File: src/rtl/multicycle_sequencer.sv
// Multicycle control FSM stepping the MIPS datapath through fetch/decode/exec/mem/wb.
// Latency: 3 (branch/jump/nop), 4 (ALU/JAL/store), 5 (load) cycles plus one per memory wait cycle.
// Backpressure: stalls in FETCH until ihit and in MEM until dhit; optional perf counters via SEQ_PERF_COUNTERS_EN.
package control_unit_types_pkg;
    typedef enum logic [2:0] {
        OJR    = 3'd0,
        OBEQ   = 3'd1,
        OBNE   = 3'd2,
        OJ     = 3'd3,
        OJAL   = 3'd4,
        OTHERR = 3'd5,
        OTHERI = 3'd6,
        OTHERJ = 3'd7
    } opfunc_t;
endpackage

module multicycle_sequencer
    import control_unit_types_pkg::*;
(
    input  logic        CLK,
    input  logic        nRST,
    input  logic        ihit,
    input  logic        dhit,
    input  opfunc_t     opfunc,
    input  logic        is_load,
    input  logic        is_store,
    input  logic        is_halt,
    input  logic        zero,
    output logic        iREN,
    output logic        dREN,
    output logic        dWEN,
    output logic        ir_wen,
    output logic        pc_wen,
    output logic        reg_wen,
    output logic [1:0]  pc_sel,
    output logic        halt,
    output logic [2:0]  state_o
`ifdef SEQ_PERF_COUNTERS_EN
    ,
    output logic [31:0] cycle_cnt,
    output logic [31:0] instr_cnt
`endif
);

    typedef enum logic [2:0] {
        FETCH  = 3'd0,
        DECODE = 3'd1,
        EXEC   = 3'd2,
        MEM    = 3'd3,
        WB     = 3'd4,
        HALT   = 3'd5
    } state_t;

    state_t  state;
    opfunc_t op_q;
    logic    ld_q;
    logic    st_q;

    always_ff @(posedge CLK or negedge nRST) begin
        if (!nRST) begin
            state <= FETCH;
            op_q  <= OJR;
            ld_q  <= 1'b0;
            st_q  <= 1'b0;
        end else begin
            case (state)
                FETCH:  if (ihit) state <= DECODE;
                DECODE: begin
                    op_q  <= opfunc;
                    ld_q  <= is_load;
                    st_q  <= is_store;
                    state <= is_halt ? HALT : EXEC;
                end
                EXEC: begin
                    case (op_q)
                        OJAL:           state <= WB;
                        OTHERR, OTHERI: state <= (ld_q || st_q) ? MEM : WB;
                        default:        state <= FETCH;
                    endcase
                end
                MEM:    if (dhit) state <= ld_q ? WB : FETCH;
                WB:     state <= FETCH;
                HALT:   state <= HALT;
                default: state <= FETCH;
            endcase
        end
    end

    // Outputs are gated by nRST so every line drops the moment reset asserts.
    always_comb begin
        iREN    = 1'b0;
        dREN    = 1'b0;
        dWEN    = 1'b0;
        ir_wen  = 1'b0;
        pc_wen  = 1'b0;
        reg_wen = 1'b0;
        pc_sel  = 2'd0;
        halt    = 1'b0;
        if (nRST) begin
            case (state)
                FETCH: begin
                    iREN   = 1'b1;
                    ir_wen = ihit;
                end
                EXEC: begin
                    case (op_q)
                        OBEQ: begin
                            pc_wen = 1'b1;
                            pc_sel = zero ? 2'd1 : 2'd0;
                        end
                        OBNE: begin
                            pc_wen = 1'b1;
                            pc_sel = zero ? 2'd0 : 2'd1;
                        end
                        OJ: begin
                            pc_wen = 1'b1;
                            pc_sel = 2'd2;
                        end
                        OJR: begin
                            pc_wen = 1'b1;
                            pc_sel = 2'd3;
                        end
                        OTHERJ:  pc_wen = 1'b1;
                        default: pc_wen = 1'b0;
                    endcase
                end
                MEM: begin
                    dREN   = ld_q;
                    dWEN   = st_q && !ld_q;
                    pc_wen = dhit && !ld_q;
                end
                WB: begin
                    reg_wen = 1'b1;
                    pc_wen  = 1'b1;
                    pc_sel  = (op_q == OJAL) ? 2'd2 : 2'd0;
                end
                HALT:    halt = 1'b1;
                default: halt = 1'b0;
            endcase
        end
    end

    assign state_o = state;

`ifdef SEQ_PERF_COUNTERS_EN
    always_ff @(posedge CLK or negedge nRST) begin
        if (!nRST) begin
            cycle_cnt <= 32'd0;
            instr_cnt <= 32'd0;
        end else begin
            if (state != HALT) cycle_cnt <= cycle_cnt + 32'd1;
            if (pc_wen)        instr_cnt <= instr_cnt + 32'd1;
        end
    end
`endif

endmodule
File: config.mk
export PLATFORM = asap7
export DESIGN_NAME = multicycle_sequencer
export DESIGN_NICKNAME = d
export VERILOG_FILES = /design/src/rtl/multicycle_sequencer.sv
export SDC_FILE = /design/constraint.sdc
export NUM_CORES = 1
export LEC_CHECK = 0
export BUFFER_PORTS_ARGS = -buffer_cell BUFx2_ASAP7_75t_R
export CORE_MARGIN = 0.5
export CORE_UTILIZATION = 25
export CORNER = WC
export CTS_CLUSTER_DIAMETER = 30
export DETAILED_ROUTE_END_ITERATION = 16
export GPL_TIMING_DRIVEN = 0
export PLACE_DENSITY = 0.54
export SYNTH_ARGS = -nofsm -noshare
export SYNTH_HDL_FRONTEND = slang
export SYNTH_SLANG_ARGS = --single-unit
File: constraint.sdc
# times in ps, capacitances in fF
create_clock -name CLK -period 602 [get_ports CLK]
set_input_delay 180.6 -clock CLK [delete_from_list [all_inputs] [get_ports CLK]]
set_output_delay 180.6 -clock CLK [all_outputs]
set_load 1 [all_outputs]
File: asap7_excerpts/config.mk
# Some lines of asap7/config.mk
# A value set with ?= is a default, which the design's own settings replace.
export DONT_USE_CELLS          = *x1p*_ASAP7* *xp*_ASAP7*
export DONT_USE_CELLS          += SDF* ICG*
export IO_PLACER_H             ?= M4
export IO_PLACER_V             ?= M5
export PLACE_DENSITY ?= 0.60
export MIN_ROUTING_LAYER       ?= M2
export MIN_CLK_ROUTING_LAYER   ?= M4
export MAX_ROUTING_LAYER       ?= M7
File: asap7_excerpts/tech.lef
# Some lines of asap7/lef/asap7_tech_1x_201209.lef
LAYER M2
  TYPE ROUTING ;
  DIRECTION HORIZONTAL ;
  WIDTH 0.018 ;
  PITCH 0.045 0.036 ;
END M2
LAYER M3
  TYPE ROUTING ;
  DIRECTION VERTICAL ;
  PITCH 0.036 ;
  WIDTH 0.018 ;
END M3
LAYER M4
  TYPE ROUTING ;
  DIRECTION HORIZONTAL ;
  PITCH 0.048 ;
  WIDTH 0.024 ;
END M4
LAYER M5
  TYPE ROUTING ;
  DIRECTION VERTICAL ;
  PITCH 0.048 ;
  WIDTH 0.024 ;
END M5
LAYER M6
  TYPE ROUTING ;
  DIRECTION HORIZONTAL ;
  PITCH 0.064 ;
  WIDTH 0.032 ;
END M6
LAYER M7
  TYPE ROUTING ;
  DIRECTION VERTICAL ;
  PITCH 0.064 ;
  WIDTH 0.032 ;
  TYPE ROUTING ;
  DIRECTION VERTICAL ;
END M7
# Some lines of asap7/lef/asap7sc7p5t_28_R_1x_220121a.lef
SITE asap7sc7p5t
  CLASS CORE ;
  SIZE 0.054 BY 0.270 ;
END asap7sc7p5t
File: asap7_excerpts/setRC.tcl
# Some lines of asap7/setRC.tcl
# kohm/um and fF/um, for estimates until the routed wires are extracted.
set_layer_rc -layer M2 -resistance 4.62311E-02 -capacitance 1.84542E-01
set_layer_rc -layer M3 -resistance 3.63251E-02 -capacitance 1.53955E-01
set_layer_rc -layer M4 -resistance 2.03083E-02 -capacitance 1.89434E-01
set_layer_rc -layer M5 -resistance 1.93005E-02 -capacitance 1.71593E-01
set_layer_rc -layer M6 -resistance 1.18619E-02 -capacitance 1.76146E-01
set_layer_rc -layer M7 -resistance 1.25311E-02 -capacitance 1.47030E-01
set_wire_rc -signal -resistance 3.23151E-02 -capacitance 1.73323E-01
set_wire_rc -clock -resistance 5.13971E-02 -capacitance 1.44549E-01
File: asap7_excerpts/cells.lib
/* An excerpt, not the whole library; the values are those that the flow read. Cells: for some kinds
   of gate, the type with the most total area after synthesis. Some cells of the worst setup path
   after layout are included. Some of that path's arcs have their delay table, in full. Where
   several tables fit an arc's edges, the slowest sets its delay; tables that set no delay on this
   path are left out. The other tables are samples, cut to their first index points. Units and
   nominal conditions, the same in each file, are given once. Other cells, attributes and tables are
   omitted. */
/* asap7/lib/NLDM/asap7sc7p5t_AO_RVT_SS_nldm_211120.lib.gz */
library (asap7sc7p5t_AO_RVT_SS_nldm_211120) {
  delay_model : table_lookup;
  capacitive_load_unit (1,ff);
  leakage_power_unit : "1pW";
  time_unit : "1ps";
  voltage_unit : "1V";
  nom_temperature : 100;
  nom_voltage : 0.63;
  operating_conditions (PVT_0P63V_100C) {
    process : 1;
    temperature : 100;
    voltage : 0.63;
  }
  lu_table_template (delay_template_7x7_x1) {
    variable_1 : input_net_transition;
    variable_2 : total_output_net_capacitance;
  }
  cell (AO21x1_ASAP7_75t_R) {
    area : 0.08748;
    leakage_power () {
      value : 1595.57;
    }
    pin (Y) {
      direction : output;
      function : "(A1 * A2) + (B)";
      max_capacitance : 46.08;
    }
    pin (A1) {
      direction : input;
      capacitance : 0.514506;
      rise_capacitance : 0.514506;
      fall_capacitance : 0.50706;
    }
    pin (A2) {
      direction : input;
      capacitance : 0.528252;
      rise_capacitance : 0.528014;
      fall_capacitance : 0.528252;
    }
    pin (B) {
      direction : input;
      capacitance : 0.529141;
      rise_capacitance : 0.525341;
      fall_capacitance : 0.529141;
    }
  }
  cell (AO32x1_ASAP7_75t_R) {
    area : 0.11664;
    pin (Y) {
      direction : output;
      function : "(A1 * A2 * A3) + (B1 * B2)";
      max_capacitance : 46.08;
      timing () {
        related_pin : "A3";
        timing_sense : positive_unate;
        timing_type : combinational;
        when : "(A1 * A2 * B1 * !B2)";
        cell_fall (delay_template_7x7_x1) {
          index_1 ("5, 10, 20, 40, 80, 160, 320");
          index_2 ("0.72, 1.44, 2.88, 5.76, 11.52, 23.04, 46.08");
          values ( \
            "44.4939, 49.8004, 58.4965, 73.722, 102.257, 158.285, 269.835", \
            "45.9461, 51.251, 59.9809, 75.2034, 103.741, 159.765, 271.318", \
            "48.4796, 53.771, 62.5539, 77.7741, 106.299, 162.331, 273.888", \
            "53.504, 58.8017, 67.57, 82.8114, 111.348, 167.387, 278.94", \
            "62.8079, 68.22, 76.9669, 92.2749, 120.799, 176.807, 288.352", \
            "76.1935, 81.9208, 91.1528, 106.802, 135.668, 191.775, 303.288", \
            "96.0535, 102.379, 112.27, 128.566, 157.689, 214.072, 325.856" \
          );
        }
      }
    }
    pin (A1) {
      direction : input;
      capacitance : 0.466978;
      rise_capacitance : 0.464106;
      fall_capacitance : 0.466978;
    }
    pin (A2) {
      direction : input;
      capacitance : 0.382854;
      rise_capacitance : 0.382854;
      fall_capacitance : 0.380172;
    }
    pin (A3) {
      direction : input;
      capacitance : 0.431154;
      rise_capacitance : 0.431154;
      fall_capacitance : 0.427334;
    }
    pin (B1) {
      direction : input;
      capacitance : 0.415392;
      rise_capacitance : 0.415392;
      fall_capacitance : 0.415157;
    }
    pin (B2) {
      direction : input;
      capacitance : 0.373094;
      rise_capacitance : 0.373094;
      fall_capacitance : 0.368904;
    }
  }
}
/* asap7/lib/NLDM/asap7sc7p5t_SEQ_RVT_SS_nldm_220123.lib */
library (asap7sc7p5t_SEQ_RVT_SS_nldm_220123) {
  power_lut_template (passive_power_template_7x1) {
    variable_1 : input_transition_time;
  }
  cell (DFFASRHQNx1_ASAP7_75t_R) {
    area : 0.37908;
    leakage_power () {
      value : 4004.39;
    }
    pin (QN) {
      direction : output;
      function : "IQN";
      max_capacitance : 46.08;
    }
    pin (CLK) {
      direction : input;
      capacitance : 0.433982;
      rise_capacitance : 0.433982;
      fall_capacitance : 0.433396;
      internal_power () {
        when : "(!D * !RESETN * !SETN * !QN)";
        rise_power (passive_power_template_7x1) {
          index_1 ("5, 10, 20");
          values ( \
            "0.212268, 0.210696, 0.208206" \
          );
        }
      }
    }
    pin (D) {
      direction : input;
      capacitance : 0.527811;
      rise_capacitance : 0.527811;
      fall_capacitance : 0.521693;
    }
    pin (RESETN) {
      direction : input;
      capacitance : 0.704025;
      rise_capacitance : 0.704025;
      fall_capacitance : 0.701066;
    }
    pin (SETN) {
      direction : input;
      capacitance : 1.02641;
      rise_capacitance : 1.02641;
      fall_capacitance : 1.0259;
    }
    ff (IQN,IQNN) {
      clear : "!SETN";
      clocked_on : "CLK";
      next_state : "!D";
      preset : "!RESETN";
    }
  }
}
/* asap7/lib/NLDM/asap7sc7p5t_SIMPLE_RVT_SS_nldm_211120.lib.gz */
library (asap7sc7p5t_SIMPLE_RVT_SS_nldm_211120) {
  lu_table_template (delay_template_7x7_x1) {
    variable_1 : input_net_transition;
    variable_2 : total_output_net_capacitance;
  }
  cell (AND3x1_ASAP7_75t_R) {
    area : 0.08748;
    leakage_power () {
      value : 1507.8;
    }
    pin (Y) {
      direction : output;
      function : "(A * B * C)";
      max_capacitance : 46.08;
    }
    pin (A) {
      direction : input;
      capacitance : 0.548668;
      rise_capacitance : 0.547046;
      fall_capacitance : 0.548668;
    }
    pin (B) {
      direction : input;
      capacitance : 0.511133;
      rise_capacitance : 0.511133;
      fall_capacitance : 0.501984;
    }
    pin (C) {
      direction : input;
      capacitance : 0.510343;
      rise_capacitance : 0.510343;
      fall_capacitance : 0.499426;
    }
  }
  cell (NOR2x1_ASAP7_75t_R) {
    area : 0.08748;
    leakage_power () {
      value : 1352.53;
    }
    pin (Y) {
      direction : output;
      function : "(!A * !B)";
      max_capacitance : 46.08;
    }
    pin (A) {
      direction : input;
      capacitance : 0.940205;
      rise_capacitance : 0.913092;
      fall_capacitance : 0.940205;
    }
    pin (B) {
      direction : input;
      capacitance : 0.955654;
      rise_capacitance : 0.955654;
      fall_capacitance : 0.953931;
    }
  }
  cell (NOR2x2_ASAP7_75t_R) {
    area : 0.1458;
    pin (Y) {
      direction : output;
      function : "(!A * !B)";
      max_capacitance : 92.16;
      timing () {
        related_pin : "A";
        timing_sense : negative_unate;
        timing_type : combinational;
        cell_fall (delay_template_7x7_x1) {
          index_1 ("5, 10, 20, 40, 80, 160, 320");
          index_2 ("1.44, 2.88, 5.76, 11.52, 23.04, 46.08, 92.16");
          values ( \
            "11.87, 15.5269, 22.6704, 36.7496, 64.7385, 120.591, 232.216", \
            "13.6307, 17.3218, 24.4752, 38.583, 66.4719, 122.514, 233.964", \
            "17.3394, 21.0261, 28.1682, 42.2903, 70.3239, 126.044, 237.526", \
            "23.4837, 28.217, 35.8655, 49.7861, 77.8658, 133.561, 245", \
            "32.3433, 38.6908, 49.063, 65.4783, 93.3332, 148.762, 260.024", \
            "44.9581, 53.5705, 68.2918, 90.2638, 124.331, 180.395, 291.219", \
            "63.4885, 75.2719, 95.1089, 125.308, 172.747, 242.665, 354.188" \
          );
        }
      }
    }
    pin (A) {
      direction : input;
      capacitance : 1.81013;
      rise_capacitance : 1.75854;
      fall_capacitance : 1.81013;
    }
    pin (B) {
      direction : input;
      capacitance : 1.92722;
      rise_capacitance : 1.92722;
      fall_capacitance : 1.9247;
    }
  }
}
Yosys cells after proc, flatten, opt, wreduce, memory -nomap -nowiden
Cells that the tools add are included.

Output and inout port bits: 12. Bits in registers: 8. Logic and storage cells: 55. Latch bits: 0. Memories: 0. Input port bits: 11. Bits in read-only memories: 0. Memory bits (writable): 0.

Order comparisons: 0. Add/subtract/negate cells: 0. Bitwise operators: 0. Eq/ne operators: 14. Multiply operators: 0. Div/mod/pow operators: 0. Shift operators: 0. Mux-type cells: 28. Reduce and logical (&&, ||, !) cells: 9.

Operator list (count): $eq 3x3->1 const B (6); $mux 1 (16); $mux 3 (5); $pmux 3 s5 (1); $eq 3x2->1 const B (4); $pmux 2 s4 (1); $eq 3x1->1 const B (2); $logic_not 3->1 (2); $pmux 3 s2 (1); $reduce_or 5->1 (1); $mux 2 (2); $ne 2x2->1 const B (2); $pmux 2 s2 (1); $pmux 1 s3 (1); $logic_and 1x1->1 (2); $reduce_and 2->1 (1); $reduce_or 2->1 (1); $logic_not 1->1 (1); $logic_or 1x1->1 (1).

Depth between registers and ports, before layout
Word-level depth: 5. Gate-level depth with buffers: 5. Mapped depth without buffers: 4.

Worst setup path before layout
OpenSTA, ideal clock, no wires.

Path kind: input to output. Start point: in nRST. End point: out pc_sel[1]. Data arrival time: 319.1 ps. Data required time: 421.4 ps. Path buffers: 2. Stages: 4. Setup slack: 102.3 ps. Path through: BUFx2 -> AND3x1 -> AO32x1 -> BUFx2.

Word-level cells in the longest chain between the ends: 1.

RTL lines: start, declared (RTL line 21) `input logic nRST,`; $mux 2 (RTL line 99) `if (nRST) begin`; end, declared (RTL line 35) `output logic [1:0] pc_sel,`.

Every way passes these cells.

Worst setup path in the final report
Start point: reg op_q[1]. End point: out pc_wen.

Word-level cells in the longest chain between the ends: 5. Elaborated cells between the ends (all ways): 9. Classes of those cells: eq/ne: 4; mux: 3; reduce/logical: 2.

RTL lines: start, declared (RTL line 55) `opfunc_t op_q;`; start signal, assigned (RTL line 69) `op_q <= opfunc;`; $eq 3x3->1, or another cell as far along (RTL line 106) `case (op_q)`; $reduce_or 5->1 (no source line) (*); $mux 1 (*) (RTL line 106); $pmux 1 s3 (*) (RTL line 100) `case (state)`; $mux 1 (*) (RTL line 99); end, declared (RTL line 33) `output logic pc_wen,`.

Mark *: on every way between the ends. The rest lies on a longest branch, timed or not.

Cells and area after synthesis, for the excerpt's cell types
Cells by type: DFFASRHQNx1 (count 8, area 3.033 µm²); AO21x1 (count 9, area 0.787 µm²); NOR2x1 (count 8, area 0.700 µm²); AND3x1 (count 7, area 0.612 µm²); AO32x1 (count 2, area 0.233 µm²); NOR2x2 (count 1, area 0.146 µm²); types not in the excerpt (21) (count 40, area 3.732 µm²); total (count 75, area 9.244 µm²).

Cell delays on the worst setup path of the routed design
With extracted wires. A load is pins plus wire; the timer also models wire resistance, so a delay can differ from the table's value at that load.

Path kind: register to output. Clock arrival at the launching flip-flop: 53.2 ps.

Arcs: DFFASRHQNx1 (timing arc CLK -> QN, edge in and out rise -> rise, wire delay to the input 0.0 ps, input slew 21.5 ps, output load 5.28 fF, arc delay 121.6 ps, output arrival 174.8 ps); NOR2x2 (timing arc A -> Y, edge in and out rise -> fall, wire delay to the input 0.4 ps, input slew 97.3 ps, output load 2.86 fF, arc delay 41.7 ps, output arrival 216.9 ps); OA211x2 (timing arc A2 -> Y, edge in and out fall -> fall, wire delay to the input 0.2 ps, input slew 40.9 ps, output load 0.68 fF, arc delay 55.3 ps, output arrival 272.4 ps); AO21x1 (timing arc B -> Y, edge in and out fall -> fall, wire delay to the input 0.1 ps, input slew 20.3 ps, output load 0.46 fF, arc delay 33.3 ps, output arrival 305.7 ps); AO32x1 (timing arc A3 -> Y, edge in and out fall -> fall, wire delay to the input 0.0 ps, input slew 12.5 ps, output load 0.70 fF, arc delay 46.5 ps, output arrival 352.2 ps); BUFx3 (timing arc A -> Y, edge in and out fall -> fall, wire delay to the input 0.1 ps, input slew 18.1 ps, output load 0.52 fF, arc delay 27.2 ps, output arrival 379.5 ps); BUFx2 (timing arc A -> Y, edge in and out fall -> fall, wire delay to the input 0.0 ps, input slew 9.6 ps, output load 1.07 fF, arc delay 28.0 ps, output arrival 407.5 ps).

Data arrival time: 407.6 ps. Data required time: 421.4 ps. Setup slack: 13.8 ps.

==> results.json <==
{
  "crit_path_end_kind": "primary output",
  "crit_path_start_kind": "flop",
  "dp_hpwl_um": 145,
  "min_path_type": "in2async",
  "clkTransAtPathRegs_ps": 22,
  "syn-cell-area_um2": 9.24,
  "wirelength_um": 183,
  "wl_m2_um": 81,
  "path_buf_inv": 2,
  "setup_viol": 0,
  "route.detailed.drc": 0,
  "grt_pass1_vias": 759,
  "drv_slew": 0,
  "final.min_clock_period_ps": 588,
  "area_growth_pct": 38.6,
  "worst_slew_pin_slew_ps": 97.3,
  "ir_drop_mv": 1.27,
  "io_buffers": 22,
  "wl_m3_um": 86,
  "cp_top_family": "compound AO/OA/AOI/OAI gates",
  "num_antenna_cells": 0,
  "route.vias.total": 781,
  "crit_start": "op_q[1]$_DFFE_PN0P_",
  "reg2reg_to": "state_o[2]$_DFFE_PN0P_",
  "cts_tree": "built",
  "status": "completed",
  "cp_num_cells": 6,
  "clock_path_buffers": 2,
  "period_share_pct": 97.7,
  "dr_wl_m4_um": 9,
  "pin_count": 23,
  "hold_viol": 0,
  "dieWidth_um": 7.08,
  "globalplace.congestion": 0.471,
  "initial_core_util_pct": 26.0,
  "cp.arrival_ps": 408,
  "grt-ovfl-total": 0,
  "rsz0062_at_grt": "no",
  "fmax_mhz": 1700,
  "drive_gt1_share_pct": 46.3,
  "die_area_um2": 50.1,
  "yosysWarnings": 1,
  "setup_slack_ps": 13.8,
  "tns_ps": 0,
  "fin_skew_ps": 2.88,
  "row_count": 22,
  "grtUsageTotal_pct": 4.85,
  "crit_chain": "NOR2x2, OA211x2, AO21x1, AO32x1, BUFx3, BUFx2",
  "finish.net_count": 121,
  "power.total_mw": 0.0975,
  "cts.sinks": 8,
  "cts-root-buf": "BUFx2",
  "drt_pre_antenna_iters": 2,
  "synth.distinct_cells": 27,
  "crit_path_top_delay_cell": "DFFASRHQNx1",
  "cap_violations": 0,
  "final_common_cell": "BUFx2",
  "reg2reg_from": "op_q[1]$_DFFE_PN0P_",
  "r2r_setup_slack_ps": 244,
  "final_cell_mix": "BUFx2, AO21x1, NOR2x1, DFFASRHQNx1, TIEHIx1",
  "syn_inst": 75,
  "path_class": "reg2out",
  "die_h_um": 7.08,
  "grt_pass1_wl_um": 312,
  "postRouteAntennaNets": 0,
  "cp.required_ps": 421,
  "vias_per_cell": 5.14,
  "finalNonFillerCells": 152,
  "cts_max_level": 1,
  "path_max_fanout": 5,
  "pre_cts_slack_ps": 6.44,
  "wl_per_cell_um": 1.20,
  "numCtsBuffers": 3,
  "crit_path_end": "pc_wen",
  "max-slew-margin-rel_pct": 69.6,
  "cp_slowest_stage_delay_ps": 122,
  "ys_ff_latch": 8,
  "synth_area_per_cell_um2": 0.123,
  "core_um2": 35.6,
  "drtIter0Drc": 42,
  "power.density_mw_per_mm2": 7610,
  "yosysSeqAreaShare_pct": 32.8,
  "clock_latency_ps": 53,
  "grt_max_degree": 11,
  "worst_hold_slack_ps": 125,
  "p_leak_nw": 145,
  "worst-r2r-cell-count": 5,
  "dp.cells": 148
}
[worst register-to-register path, stage by stage (launching register included)]
cell	delay, ps
DFFASRHQNx1	122
NOR2x2	42
OR5x1	80
NOR2x1	18
OA211x2	43
BUFx6f	24
[registers in the layout, indices dropped and copies added, names as in the netlist]
signal and cells:
op_q 3, st_q 1, state_o 3, ld_q 1
[final cells by class]
class                      instances  area [um2]
fill                             185        22.8
multi-input combinational         52        5.06
sequential                         8        3.03
timing repair buffer              23        1.75
tap                               44        1.28
buffer                             7       0.714
inverter                           7       0.408
tie                                8       0.350
clock buffer                       3       0.219
[what timing repair did]
item / in CTS / in global routing
endpoints found under the setup margin: 0 / 2
resized for setup: 0 / 1
setup buffers: 0 / 1
hold buffers: 0 / 0
[synth_stat cells]
cell type    instances  share of area, %
OAI21x1              2               2.5
NAND2x1              1              0.95
OR5x1                1               1.3
AND4x2               3               3.8
NOR2x1               8               7.6
INVx1                4               1.9
AOI22x1              1               1.6
BUFx4f               2               2.5
AND4x1               2               2.2
BUFx3                2               1.9
AO21x1               9               8.5
OR2x2                1              0.95
OR3x1                4               3.8
OA21x2               3               3.3
INVx2                1              0.63
INVx3                1              0.79
BUFx2                2               1.6
AOI21x1              1               1.3
INVx5                1               1.1
TIEHIx1              1              0.47
OA211x2              2               2.5
NOR2x2               1               1.6
AND3x1               7               6.6
DFFASRHQNx1          8                33
AO32x1               2               2.5
BUFx6f               1               1.6
AND2x2               4               3.8
[through the flow]
| stage | utilization, % | cell area (um2) |
|---|---|---|
| 2_1_floorplan | - | 9.55 |
| 3_5_place_dp | 34.9 | 12.4 |
| 5_1_grt | 36.0 | 12.8 |
| 4_1_cts | 35.5 | 12.7 |
| 3_3_place_gp | 34.9 | 12.4 |
| 6_report | 36.0 | 12.8 |
[cells by family (layout without fill, tap and decap cells)]
| family | Yosys count | in the layout | synth area share (%) |
|---|---|---|---|
| simple gates | 32 | 32 | 32.5 |
| buf+inv | 14 | 40 | 12.0 |
| flops | 8 | 8 | 32.8 |
| other cells | 1 | 8 | 0.473 |
| compound gates | 20 | 20 | 22.2 |
[power by group]
group	switching, mW	internal [mW]	total [mW]
registers	0.00915	0.0206	0.0297
logic	0.0282	0.0319	0.0602
clock network	0.00363	0.00394	0.00758
[worst min path at each step]
stage | from | endpoint | slack, ps | cells after the start
3_5_place_dp | st_q$_DFFE_PN0P_ | st_q$_DFFE_PN0P_ | 132 | 2
3_3_place_gp | st_q$_DFFE_PN0P_ | st_q$_DFFE_PN0P_ | 128 | 2
6_report | nRST | ld_q$_DFFE_PN0P_ | 125 | 1
4_1_cts | nRST | st_q$_DFFE_PN0P_ | 124 | 1
2_1_floorplan | st_q$_DFFE_PN0P_ | st_q$_DFFE_PN0P_ | 119 | 2
5_1_grt | nRST | ld_q$_DFFE_PN0P_ | 123 | 1
[per-layer routing]
layer	GRT usage, %	part of all wire (%)
M6	0	0
M7	0	0
M4	0.759	4.9
M3	9.08	47
M5	2.15	3.3
M2	11.7	44
Note: power is estimated with default switching activity, not from simulation.
